==> src/rtl/readout_capture_pkg.sv <==
// Shared types and sizing helpers for the readout capture path.
package readout_capture_pkg;

   typedef enum logic [2:0] {IDLE, ERASE, EXPOSE, READ, DONE} state_t;

   // FIFO entry layout, MSB first: {last, row, col, data}
   function automatic int entry_width(input int data_w, input int cols);
      return data_w + 1 + $clog2(cols) + 1;
   endfunction

   localparam int ENTRY_W = entry_width(8, 2);

endpackage

==> src/rtl/sync_fifo.sv <==
// Synchronous FIFO with a registered head word that holds its value when empty.
module sync_fifo #(
   parameter int WIDTH = 8,
   parameter int DEPTH = 4
) (
   input  logic                     clk,
   input  logic                     rst_n,
   input  logic                     wr_en,
   input  logic [WIDTH-1:0]         wr_data,
   input  logic                     rd_en,
   output logic [WIDTH-1:0]         rd_data,
   output logic                     empty,
   output logic                     full,
   output logic [$clog2(DEPTH):0]   count
);

   localparam int PTR_W = $clog2(DEPTH);
   localparam int CNT_W = PTR_W + 1;

   logic [WIDTH-1:0] mem [DEPTH];
   logic [PTR_W-1:0] wr_ptr;
   logic [PTR_W-1:0] rd_ptr;
   logic [PTR_W-1:0] rd_ptr_nxt;
   logic [CNT_W-1:0] count_nxt;
   logic [WIDTH-1:0] head_nxt;
   logic             do_wr;
   logic             do_rd;

   assign empty      = (count == '0);
   assign full       = (count == CNT_W'(DEPTH));
   assign do_rd      = rd_en & ~empty;
   assign do_wr      = wr_en & (~full | do_rd);
   assign rd_ptr_nxt = rd_ptr + PTR_W'(do_rd);
   assign count_nxt  = count + CNT_W'(do_wr) - CNT_W'(do_rd);
   // A word written into the slot that becomes the head must bypass the array
   assign head_nxt   = (do_wr && (wr_ptr == rd_ptr_nxt)) ? wr_data : mem[rd_ptr_nxt];

   always_ff @(posedge clk or negedge rst_n) begin
      if (!rst_n) begin
         wr_ptr  <= '0;
         rd_ptr  <= '0;
         count   <= '0;
         rd_data <= '0;
      end else begin
         if (do_wr) wr_ptr <= wr_ptr + PTR_W'(1);
         rd_ptr <= rd_ptr_nxt;
         count  <= count_nxt;
         if (count_nxt != '0) rd_data <= head_nxt;
      end
   end

   always_ff @(posedge clk) begin
      if (do_wr) mem[wr_ptr] <= wr_data;
   end

endmodule

==> src/rtl/readout_capture.sv <==
// Captures converted pixel rows on ADC strobes, serialises them into a FIFO
// and polices the erase/expose/read strobe sequence.
module readout_capture
   import readout_capture_pkg::*;
#(
   parameter int DATA_W     = 8,
   parameter int COLS       = 2,
   parameter int FIFO_DEPTH = 4
) (
   input  logic                     Clk,
   input  logic                     Reset,
   input  logic                     Erase,
   input  logic                     Expose,
   input  logic                     NRE_1,
   input  logic                     NRE_2,
   input  logic                     ADC,
   input  logic [DATA_W*COLS-1:0]   Pix_data,
   output logic [DATA_W-1:0]        Out_data,
   output logic                     Out_row,
   output logic [$clog2(COLS)-1:0]  Out_col,
   output logic                     Out_last,
   output logic                     Out_valid,
   input  logic                     Out_ready,
   output logic                     Frame_done,
   output logic                     Proto_err
);

   localparam int COL_W  = $clog2(COLS);
   localparam int FIFO_W = entry_width(DATA_W, COLS);
   localparam logic [COL_W-1:0] LAST_COL = COL_W'(COLS - 1);

   state_t                     state;
   state_t                     state_nxt;
   logic                       adc_q;
   logic                       erase_q;
   logic                       adc_rise;
   logic                       erase_rise;
   logic [1:0]                 row_done;
   logic                       one_low;
   logic                       row_sel;
   logic                       capture;
   logic                       adc_err;
   logic                       drop_err;
   logic                       expose_err;
   logic                       ser_vld_p0;
   logic [COL_W-1:0]           ser_col_p0;
   logic                       cap_row_p0;
   logic [DATA_W*COLS-1:0]     cap_data_p0;
   logic                       ser_last;
   logic [FIFO_W-1:0]          wr_entry;
   logic [FIFO_W-1:0]          rd_entry;
   logic                       fifo_empty;
   logic                       fifo_full;
   logic [$clog2(FIFO_DEPTH):0] fifo_count;

   assign adc_rise   = ADC & ~adc_q;
   assign erase_rise = Erase & ~erase_q;
   assign one_low    = NRE_1 ^ NRE_2;
   // With exactly one enable low, NRE_1 high means row 2 is being read
   assign row_sel    = NRE_1;
   assign adc_err    = adc_rise & ((state != READ) | ~one_low | row_done[row_sel] | ser_vld_p0);
   assign capture    = adc_rise & ~Erase & ~adc_err;
   assign expose_err = (state == IDLE) & ~Erase & Expose;
   assign drop_err   = ser_vld_p0 & fifo_full & ~Out_ready;

   always_comb begin
      state_nxt  = state;
      Frame_done = 1'b0;
      case (state)
         IDLE:    state_nxt = IDLE;
         ERASE:   if (Expose) state_nxt = EXPOSE;
         EXPOSE:  if (!Expose) state_nxt = READ;
         READ:    if ((row_done == 2'b11) && !ser_vld_p0) state_nxt = DONE;
         DONE: begin
            Frame_done = 1'b1;
            state_nxt  = IDLE;
         end
         default: state_nxt = IDLE;
      endcase
      if (Erase) state_nxt = ERASE;
   end

   always_ff @(posedge Clk or negedge Reset) begin
      if (!Reset) begin
         state      <= IDLE;
         adc_q      <= 1'b0;
         erase_q    <= 1'b0;
         row_done   <= '0;
         ser_vld_p0 <= 1'b0;
         ser_col_p0 <= '0;
         cap_row_p0 <= 1'b0;
         Proto_err  <= 1'b0;
      end else begin
         state   <= state_nxt;
         adc_q   <= ADC;
         erase_q <= Erase;
         if (Erase) row_done <= '0;
         else if (capture) row_done[row_sel] <= 1'b1;
         // Erase aborts the serialiser but leaves queued words alone
         if (Erase) begin
            ser_vld_p0 <= 1'b0;
         end else if (capture) begin
            ser_vld_p0 <= 1'b1;
            ser_col_p0 <= '0;
            cap_row_p0 <= row_sel;
         end else if (ser_vld_p0) begin
            if (ser_col_p0 == LAST_COL) ser_vld_p0 <= 1'b0;
            else ser_col_p0 <= ser_col_p0 + COL_W'(1);
         end
         if (adc_err | drop_err | expose_err) Proto_err <= 1'b1;
         else if (erase_rise) Proto_err <= 1'b0;
      end
   end

   // stage p0: captured row, walked out one column per cycle
   always_ff @(posedge Clk) begin
      if (capture) cap_data_p0 <= Pix_data;
   end

   assign ser_last = cap_row_p0 & (ser_col_p0 == LAST_COL);
   assign wr_entry = {ser_last, cap_row_p0, ser_col_p0,
                      cap_data_p0[ser_col_p0*DATA_W +: DATA_W]};

   sync_fifo #(
      .WIDTH (FIFO_W),
      .DEPTH (FIFO_DEPTH)
   ) u_fifo (
      .clk     (Clk),
      .rst_n   (Reset),
      .wr_en   (ser_vld_p0),
      .wr_data (wr_entry),
      .rd_en   (Out_ready),
      .rd_data (rd_entry),
      .empty   (fifo_empty),
      .full    (fifo_full),
      .count   (fifo_count)
   );

   assign Out_valid = ~fifo_empty;
   assign Out_data  = rd_entry[DATA_W-1:0];
   assign Out_col   = rd_entry[DATA_W +: COL_W];
   assign Out_row   = rd_entry[DATA_W + COL_W];
   assign Out_last  = rd_entry[DATA_W + COL_W + 1];

endmodule

==> config.mk <==
export PLATFORM = ihp-sg13g2
export DESIGN_NAME = readout_capture
export DESIGN_NICKNAME = d
export VERILOG_FILES = /design/src/rtl/readout_capture_pkg.sv /design/src/rtl/sync_fifo.sv /design/src/rtl/readout_capture.sv
export SDC_FILE = /design/constraint.sdc
export NUM_CORES = 1
export LEC_CHECK = 0
export ABC_AREA = 1
export BUFFER_PORTS_ARGS = -buffer_cell sg13g2_buf_4
export CAP_MARGIN = 25
export CORE_ASPECT_RATIO = 0.6
export CORE_UTILIZATION = 50
export DETAILED_ROUTE_END_ITERATION = 8
export GPL_ROUTABILITY_DRIVEN = 0
export PLACE_DENSITY = 0.78
export SLEW_MARGIN = 0
export SYNTH_ARGS = -nofsm -noshare
export SYNTH_HDL_FRONTEND = slang
export SYNTH_SLANG_ARGS = --single-unit
==> constraint.sdc <==
create_clock -name Clk -period 1.6 [get_ports Clk]
set_clock_uncertainty 0.2 [all_clocks]
set_input_delay 0.32 -clock Clk [delete_from_list [all_inputs] [get_ports Clk]]
set_output_delay 0.32 -clock Clk [all_outputs]
set_load 0.01 [all_outputs]
# Yosys cells after proc, flatten, opt, wreduce, memory -nomap -nowiden
# Memory sizes are Yosys's and may differ from the RTL's. A register that Yosys moved wholly into a read port is not among the register bits.
# Index checks and enable logic that the tools add are counted.
# totals
ff_bits	34
ramBits	44
inputBits	24
output_inout_bits	14
memories	1
# mem_list
name	depth	width	read_ports	rd_clocked_by_memory_dff	wr	line	rtl
u_fifo.mem	4	11	1	1	1	sync_fifo.sv:20	logic [WIDTH-1:0] mem [DEPTH];
# op_classes
n_addsub	5
magnitude_cmp	2
eq_ne	10
shift	1
n_mux	23
bitwise	28
n_reduce_logical	13
# ops
op	count
$shiftx A16 B5 Y8	1
$mux W1	15
$and A1 B1 Y1	12
$mux W3	4
$ne A3 B3 Y1 const B	3
$pmux W3 S3	1
$not A1 Y1	8
$eq A3 B2 Y1 const B	2
$eq A3 B3 Y1 const B	2
$logic_not A3 Y1	2
$or A1 B1 Y1	6
$reduce_bool A2 Y1	3
$mux W2	2
$reduce_and A2 Y1	2
$add A3 B1 Y3	1
$eq A3 B1 Y1 const B	1
$ne A3 B2 Y1 const B	1
$reduce_and A3 Y1	1
$reduce_bool A3 Y1	1
$sub A3 B1 Y3	1
$add A2 B1 Y2	1
$add A2 B1 Y2 const B	1
$eq A2 B2 Y1 const B	1
$logic_and A1 B1 Y1	2
7 further kinds	8

# Depth between registers and ports, before layout
# Gate-level depths: netlist of the first run.
# depth
depth_word	10
ltp_mapped	15
ltp_nobuf	13

# Hierarchy
# Synthesis of the first run repeated with hierarchy kept, for this count alone.
# hier_totals
cells_unflattened	536
hier_area_um2	8170.2
# by_module_without_submodules
mod	instances	cells_each	area_per_inst_um2	seq_area_each_um2
sync_fifo	1	379	5688.1	3037.3
readout_capture	1	157	2482.1	1322.7

# Least setup slack after synthesis of the first run
# OpenSTA, ideal clock, no wires.
# synth_path
path_kind	in2reg
start	input port Out_ready
end	register u_fifo.rd_data[7] (read register of u_fifo.mem)
setup_time_ns	0.119
arrival_ns	1.170
required_ns	1.281
slack_ns	0.111
stages	13
path_cell_list	buf_2 -> nand3_1 -> buf_8 -> nand2b_1 -> nand2_1 -> nand2_1 -> nand2_2 -> nand2_2 -> buf_8 -> nand2_2 -> nand2_1 -> nand2_1 -> nand2_1
# synth_between
elab_chain_cells	6
# synth_lines
element	line	rtl
start: declaration	readout_capture.sv:23	input logic Out_ready,
$and A1 B1 Y1 *	sync_fifo.sv:31	assign do_rd = rd_en & ~empty;
$or A1 B1 Y1	sync_fifo.sv:32	assign do_wr = wr_en & (~full | do_rd);
$and A1 B1 Y1	sync_fifo.sv:32	
$add A3 B1 Y3	sync_fifo.sv:34	assign count_nxt = count + CNT_W'(do_wr) - CNT_W'(do_rd);
$sub A3 B1 Y3	sync_fifo.sv:34	
$reduce_bool A3 Y1	sync_fifo.sv:48	if (count_nxt != '0) rd_data <= head_nxt;
end: declaration	sync_fifo.sv:11	output logic [WIDTH-1:0] rd_data,
# Every way passes the cells marked *; elsewhere a longest branch is shown, timed or not.
# A chain may end at the register's enable or synchronous reset.

# Worst setup path after layout of the first run
# layout_path
start	register u_fifo.count[0]
end	register u_fifo.rd_data[4] (read register of u_fifo.mem)
# layout_rtl
element	line	rtl
start: declaration	sync_fifo.sv:14	output logic [$clog2(DEPTH):0] count
start signal: assignment	sync_fifo.sv:47	count <= count_nxt;
$logic_not A3 Y1	sync_fifo.sv:29	assign empty = (count == '0);
$not A1 Y1	sync_fifo.sv:31	
$and A1 B1 Y1	sync_fifo.sv:31	
$add A2 B1 Y2	sync_fifo.sv:33	assign rd_ptr_nxt = rd_ptr + PTR_W'(do_rd);
net u_fifo.rd_ptr_nxt[0]	sync_fifo.sv:23	logic [PTR_W-1:0] rd_ptr_nxt;
# The timed path passes the listed nets, and every way through them passes these cells.

==> results.yml, run 1 <==
clocking:
  htreeDepth: 4
  cts_tree: "done"
  clk_pin_slew_ns: 0.03
  root_buffer: "buf_8"
  insertion_delay_ns: 0.30
  clk_path_buf_depth: 2
  clock_sinks: 89
  cts_buffers: 17
place:
  dp.cells: 675
  place_ws_ns: -0.0183
  dp_hpwl_mm: 12.7
  port_buffers: 37
  placed_area_um2: 9500
floorplan:
  ios: 38
  core_area_um2: 15600
  tap_cells: 0
  start_util_pct: 52.6
  rows: 25
  fp.dieW_um: 200
  dieArea_um2: 26900
  die_y_um: 134
timing:
  finalMaxSlewViolations: 0
  finalCritPeriodShare_pct: 97.7
  hold_violations: 0
  setup_viol: 0
  finalCriticalPeriod_ns: 1.56
  grt_setup_unrepaired: "true"
  relSlewSlack_pct: 82.9
  fmax_mhz: 640
  fin_ws_ns: 0.0369
  tightest_slew_ns: 0.430
  drv_fanout: 1
drt:
  dr.pass1.iters: 4
  vias: 3961
  viasPerCell: 5.46
  route.detailed.drc: 0
  ant_nets: 0
  post_drt_wl_per_cell_um: 22.5
  drt_wl_total_mm: 16.3
  drtIter0Drc: 287
flow_run:
  cap_violations: 0
hold_path:
  hold-path-cell-count: 2
  hold_path_class: "input pin to flip-flop"
  timing.hold.worst.start: "Pix_data[1]"
setup_path:
  crit_arrival_ns: 1.54
  critPathTopFamily: "simple AND/OR/NAND/NOR gates"
  endpoint_kind: "flip-flop"
  cp-endpoint: "u_fifo.rd_data[4]$_DFFE_PN0P_"
  crit_chain: "nor2_2 -> nand2_2 -> nand3_1 -> buf_4 -> nand2_2 -> inv_2 -> nor2_2 -> nor2_2 -> nand2_2 -> buf_8 -> nand2_2 -> nand2_2 -> nand2_2 -> nand2_1"
  path_max_fanout: 7
  critPathBufInv: 3
  crit_start: "u_fifo.count[0]$_DFF_PN0_"
  crit_required_ns: 1.57
  reg2reg_depth: 14
  setup.worst_path.start_class: "flip-flop"
  rrSetupSlack_ns: 0.04
  r2r-end: "u_fifo.rd_data[4]$_DFFE_PN0P_"
  slowest_delay_ns: 0.20
  crit_path_frequent_cell: "nand2_2"
  cp_num_cells: 14
  cpMaxStageDelayCell: "dfrbpq_2"
  reg2reg_from: "u_fifo.count[0]$_DFF_PN0_"
  critical_path_class: "flip-flop to flip-flop"
grt:
  antenna_found_initial: 0
  grt_use_metal3_pct: 14.7
  grtUsagemetal4_pct: 0.0335
  gr-usage-metal2_pct: 19.1
  grt_pass1_wl_mm: 25.3
  grt_max_degree: 17
  grt_pass1_vias: 3967
  overflow: 0
  grt_use_total_pct: 8.33
  grt.busiest_layer: "Metal2"
synth:
  seq_area_frac_synth_pct: 53.1
  synthTopCellsByArea: "dfrbpq_1, nand2_1, nand3_1, o21ai_1, inv_1"
  yosys.cell_types.count: 24
  synth_top_area_share_pct: 53.1
  synth.largest_area_cell: "dfrbpq_1"
  netlist_area_um2: 8210
  ys_warn_count: 1
  synth.avg_cell_area_um2: 15.1
  synth_seq_cells: 89
  syn_inst: 543
outcome:
  status: "finished with violations"
  violations: "max-fanout violations"
final_layout:
  most-common-layout-cells: "nand2_1, dfrbpq_1, inv_1"
  drive_above_1_share_pct: 20.0
  final_cell_area_um2: 10800
  final_cells: 725
  area_growth_pct: 32.0
  final_common_cell: "nand2_1"
  fin_nets: 744
  num_antenna_cells: 0
  fin_util_pct: 69.4
power_and_ir_drop:
  p_per_area_nw_per_um2: 900
  total_power_mw: 9.75
  ir_worst_vdd_uv: 20200
  power_leakage_nw: 385
==> sequential cells by signal (all words and copies together) (netlist names), 2 cells and up <==
signal,flops
u_fifo.mem,44
u_fifo.wr_ptr,2
cap_data_p0,16
u_fifo.count,3
u_fifo.rd_data,11
row_done,2
u_fifo.rd_ptr,2
state,3
==> synth_stat cells <==
library cell    n
a21oi_1        20
a221oi_1        1
buf_1          19
buf_2          10
buf_8           4
dfrbpq_1       89
inv_1          69
inv_2           2
mux2_1         12
nand2_1       126
nand2_2        15
nand2b_1        5
nand3_1        66
nand3b_1        2
nand4_1        13
nor2_1         24
nor2_2          5
nor2b_1         1
nor3_1          3
nor3_2          3
nor4_1          1
o21ai_1        47
tiehi           1
xnor2_1         5
==> metrics by stage <==
| stage | hold slack, ns | setup TNS, ns |
|---|---|---|
| 6_report | 0.0180 | 0 |
| 5_1_grt | 0.00214 | -0.362 |
| 4_1_cts | 0.0000472 | 0 |
| 3_5_place_dp | 0.0860 | -0.0923 |
| 3_3_place_gp | 0.0793 | -0.0292 |
| 2_1_floorplan | 0.0679 | 0 |
==> worst register-to-register path: cells and delay by family (launching register included) <==
kind / cells / stage delay (ns)
buffers and inverters: 3 / 0.27
flip-flops: 1 / 0.20
AND/OR/NAND/NOR: 11 / 0.78
==> power by group <==
| group | switching, mW | total (mW) | internal, mW |
|---|---|---|---|
| Combinational | 1.80 | 3.14 | 1.34 |
| Clock | 0.682 | 2.19 | 1.51 |
| Sequential | 0.249 | 4.42 | 4.17 |
==> layer usage <==
layer / vias to the layer above / wire [um] / part of all wire (%)
Metal1: 2112 / - / -
Metal2: 1742 / 7850 / 48
Metal3: 107 / 7910 / 48
Metal4: 0 / 566 / 3.5
Metal5: - / 0 / 0
==> cell families (layout without fill, tap and decap cells) <==
group / count (synthesis) / count (layout) / synth area share (%)
compound gates: 68 / 68 / 7.58
xor+xnor: 5 / 5 / 0.884
buf+inv: 104 / 227 / 8.69
flops: 89 / 89 / 53.1
mux: 12 / 12 / 2.65
other cells: 1 / 60 / 0.0884
simple gates: 264 / 264 / 27.0
==> worst min path at each step <==
stage,end
final,cap_data_p0[1]$_DFFE_PP_
after detailed placement,u_fifo.mem[1][8]$_DFFE_PP_
after global routing,cap_data_p0[1]$_DFFE_PP_
after global placement,u_fifo.mem[1][10]$_DFFE_PP_
after floorplan,u_fifo.mem[1][10]$_DFFE_PP_
after CTS,cap_data_p0[11]$_DFFE_PP_
==> final cells by class <==
class,count,area (um2)
Tie cell,60,435
Sequential cell,89,4360
Timing Repair Buffer,132,1640
Clock buffer,17,749
Fill cell,720,4770
Clock inverter,7,38.1
Multi-Input combinational cell,349,3220
Inverter,71,390
==> repair_timing <==
action                                  CTS  global route
hold buffers                             12             3
endpoints found under the setup margin    4            11
pin swaps                                 0            22
gates resized for setup                   1            51
setup buffers                             0            11
hold endpoints to repair                 14             3
Power figures use the tool's default switching activity.
==> run 2, diff against run 1 <==
==> constraint.sdc (replaced) <==
create_clock -name Clk -period 1.6 [get_ports Clk]
set_clock_uncertainty 0.2 [all_clocks]
set_input_delay 0.08 -clock Clk [delete_from_list [all_inputs] [get_ports Clk]]
set_output_delay 0.08 -clock Clk [all_outputs]
set_load 0.01 [all_outputs]
==> results.yml, run 2 (synthesis results as in run 1) <==
setup_path:
  cp-endpoint: "u_fifo.rd_data[9]$_DFFE_PN0P_"
  endpoint_kind: "flip-flop"
  crit_arrival_ns: 1.59
  rrSetupSlack_ns: -0.01
  critical_path_class: "flip-flop to flip-flop"
  crit_required_ns: 1.58
  cpMaxStageDelayCell: "dfrbpq_2"
  path_max_fanout: 5
  slowest_delay_ns: 0.19
  crit_path_frequent_cell: "nand2_2"
  r2r-end: "u_fifo.rd_data[9]$_DFFE_PN0P_"
  crit_start: "u_fifo.count[1]$_DFF_PN0_"
  reg2reg_from: "u_fifo.count[1]$_DFF_PN0_"
  crit_chain: "nor2_2 -> nand2_2 -> nand3_1 -> nand2_2 -> inv_2 -> nor2_2 -> nor2_2 -> nand2_2 -> buf_8 -> nand2_2 -> nand2_1 -> nand2_1 -> nand2_1"
  setup.worst_path.start_class: "flip-flop"
  reg2reg_depth: 13
drt:
  top_layer: "Metal5"
  dr.pass1.iters: 5
  drtIter0Drc: 329
  vias: 4108
  post_drt_wl_per_cell_um: 23.1
  route.metal4.wl_um: 623
  route.metal3.wl_mm: 7.64
  route.detailed.drc: 0
  drt_wl_total_mm: 16.8
  drt-metal2-wl_mm: 8.48
  viasPerCell: 5.65
  ant_nets: 0
timing:
  tightest_slew_ns: 0.459
  fmax_mhz: 621
  setup_viol: 2
  hold_violations: 0
  tns_ns: -0.0136
  finalCriticalPeriod_ns: 1.61
  finalCritPeriodShare_pct: 101
  finalMaxSlewViolations: 0
  fin_ws_ns: -0.00995
  grt_setup_unrepaired: "true"
  relSlewSlack_pct: 81.7
  whs_ns: 0.0615
  drv_fanout: 1
clocking:
  insertion_delay_ns: 0.30
  clk_path_buf_depth: 2
  clock_sinks: 89
  htreeDepth: 4
  cts_buffers: 17
  root_buffer: "buf_8"
  clk_pin_slew_ns: 0.03
  cts_tree: "done"
grt:
  grt_use_total_pct: 8.31
  grt_pass1_vias: 4032
  antenna_found_initial: 0
  grt_pass1_wl_mm: 25.3
  overflow: 0
  grt_max_degree: 17
floorplan:
  tap_cells: 0
  start_util_pct: 52.6
  fp.dieW_um: 200
  dieArea_um2: 26900
  core_area_um2: 15600
  ios: 38
  die_y_um: 134
  rows: 25
hold_path:
  hold_path_class: "input pin to flip-flop"
  timing.hold.worst.start: "ADC"
outcome:
  status: "finished with violations"
  violations: "max-fanout violations, negative setup slack"
final_layout:
  most-common-layout-cells: "nand2_1, dfrbpq_1, inv_1"
  nFillCells: 719
  final_common_cell: "nand2_1"
  seq_area_um2: 4360
  fin_nets: 746
  reg_top3: "u_fifo.mem: 44 flops, cap_data_p0: 16 flops, u_fifo.rd_data: 11 flops"
  multi_input_area_um2: 3200
  drive_above_1_share_pct: 17.5
  area_growth_pct: 31.7
  largest_reg_flops: 44
  regMostFlops: "u_fifo.mem"
  num_antenna_cells: 0
flow_run:
  cap_violations: 0
power_and_ir_drop:
  power_leakage_nw: 383
  p_per_area_nw_per_um2: 883
  ir_worst_vdd_uv: 11600
place:
  port_buffers: 37
  place_ws_ns: -0.00881
  dp_hpwl_mm: 12.2
## run 2: cell count changes in the layout (fill, tap and decap cells not counted), sizes merged
cell,before,now
buf,134,128
dlygate4sd3,15,23
## run 2: through the flow
stage               cell area, um2  utilization, %  cells  power [mW]
floorplan                     8630               -    602        6.12
global route                 10800            69.3    727        10.0
global placement              9360            60.0    663        6.95
finish                       10800            69.3    727        9.55
CTS                          10500            67.4    710        9.33
detailed placement            9360            60.0    663        7.06
## run 2: worst min path at each step
stage	endpoint	slack [ns]	cells past startpoint
2_1_floorplan	adc_q$_DFF_PN0_	-0.09	0
3_3_place_gp	adc_q$_DFF_PN0_	-0.03	1
3_5_place_dp	adc_q$_DFF_PN0_	-0.02	1
4_1_cts	adc_q$_DFF_PN0_	0.03	2
5_1_grt	adc_q$_DFF_PN0_	0.05	2
6_report	adc_q$_DFF_PN0_	0.06	2
## run 2: what timing repair did
item                                    in CTS  in global routing
pin swaps                                    0                 14
hold endpoints to repair                    46                  0
setup buffers                                0                 17
hold buffers                                23                  0
gates resized for setup                      1                 43
endpoints found under the setup margin       2                 30
## run 2: layer usage
metal	GRT usage, %	vias up
Metal1	-	2117
Metal2	20.1	1850
Metal3	13.7	139
Metal4	0.117	2
Metal5	0	-
## run 2: final cells by class
| type | count | area share (%) |
|---|---|---|
| Clock buffer | 17 | 6.93 |
| Clock inverter | 7 | 0.352 |
| Inverter | 71 | 3.64 |
| Multi-Input combinational cell | 349 | 29.6 |
| Sequential cell | 89 | 40.4 |
| Tie cell | 60 | 4.03 |
| Timing Repair Buffer | 134 | 15.1 |
## run 2: worst max-delay path, delay by kind of cell, from the launching register on
kind | cells | cell delay, ns
buf+inv | 2 | 0.16
flops | 1 | 0.19
simple gates | 11 | 0.95
## run 2: report_power, final
| group | internal (mW) | switching [mW] | total (mW) |
|---|---|---|---|
| sequential | 4.17 | 0.265 | 4.43 |
| combinational | 1.22 | 1.69 | 2.91 |
| clock | 1.51 | 0.689 | 2.20 |
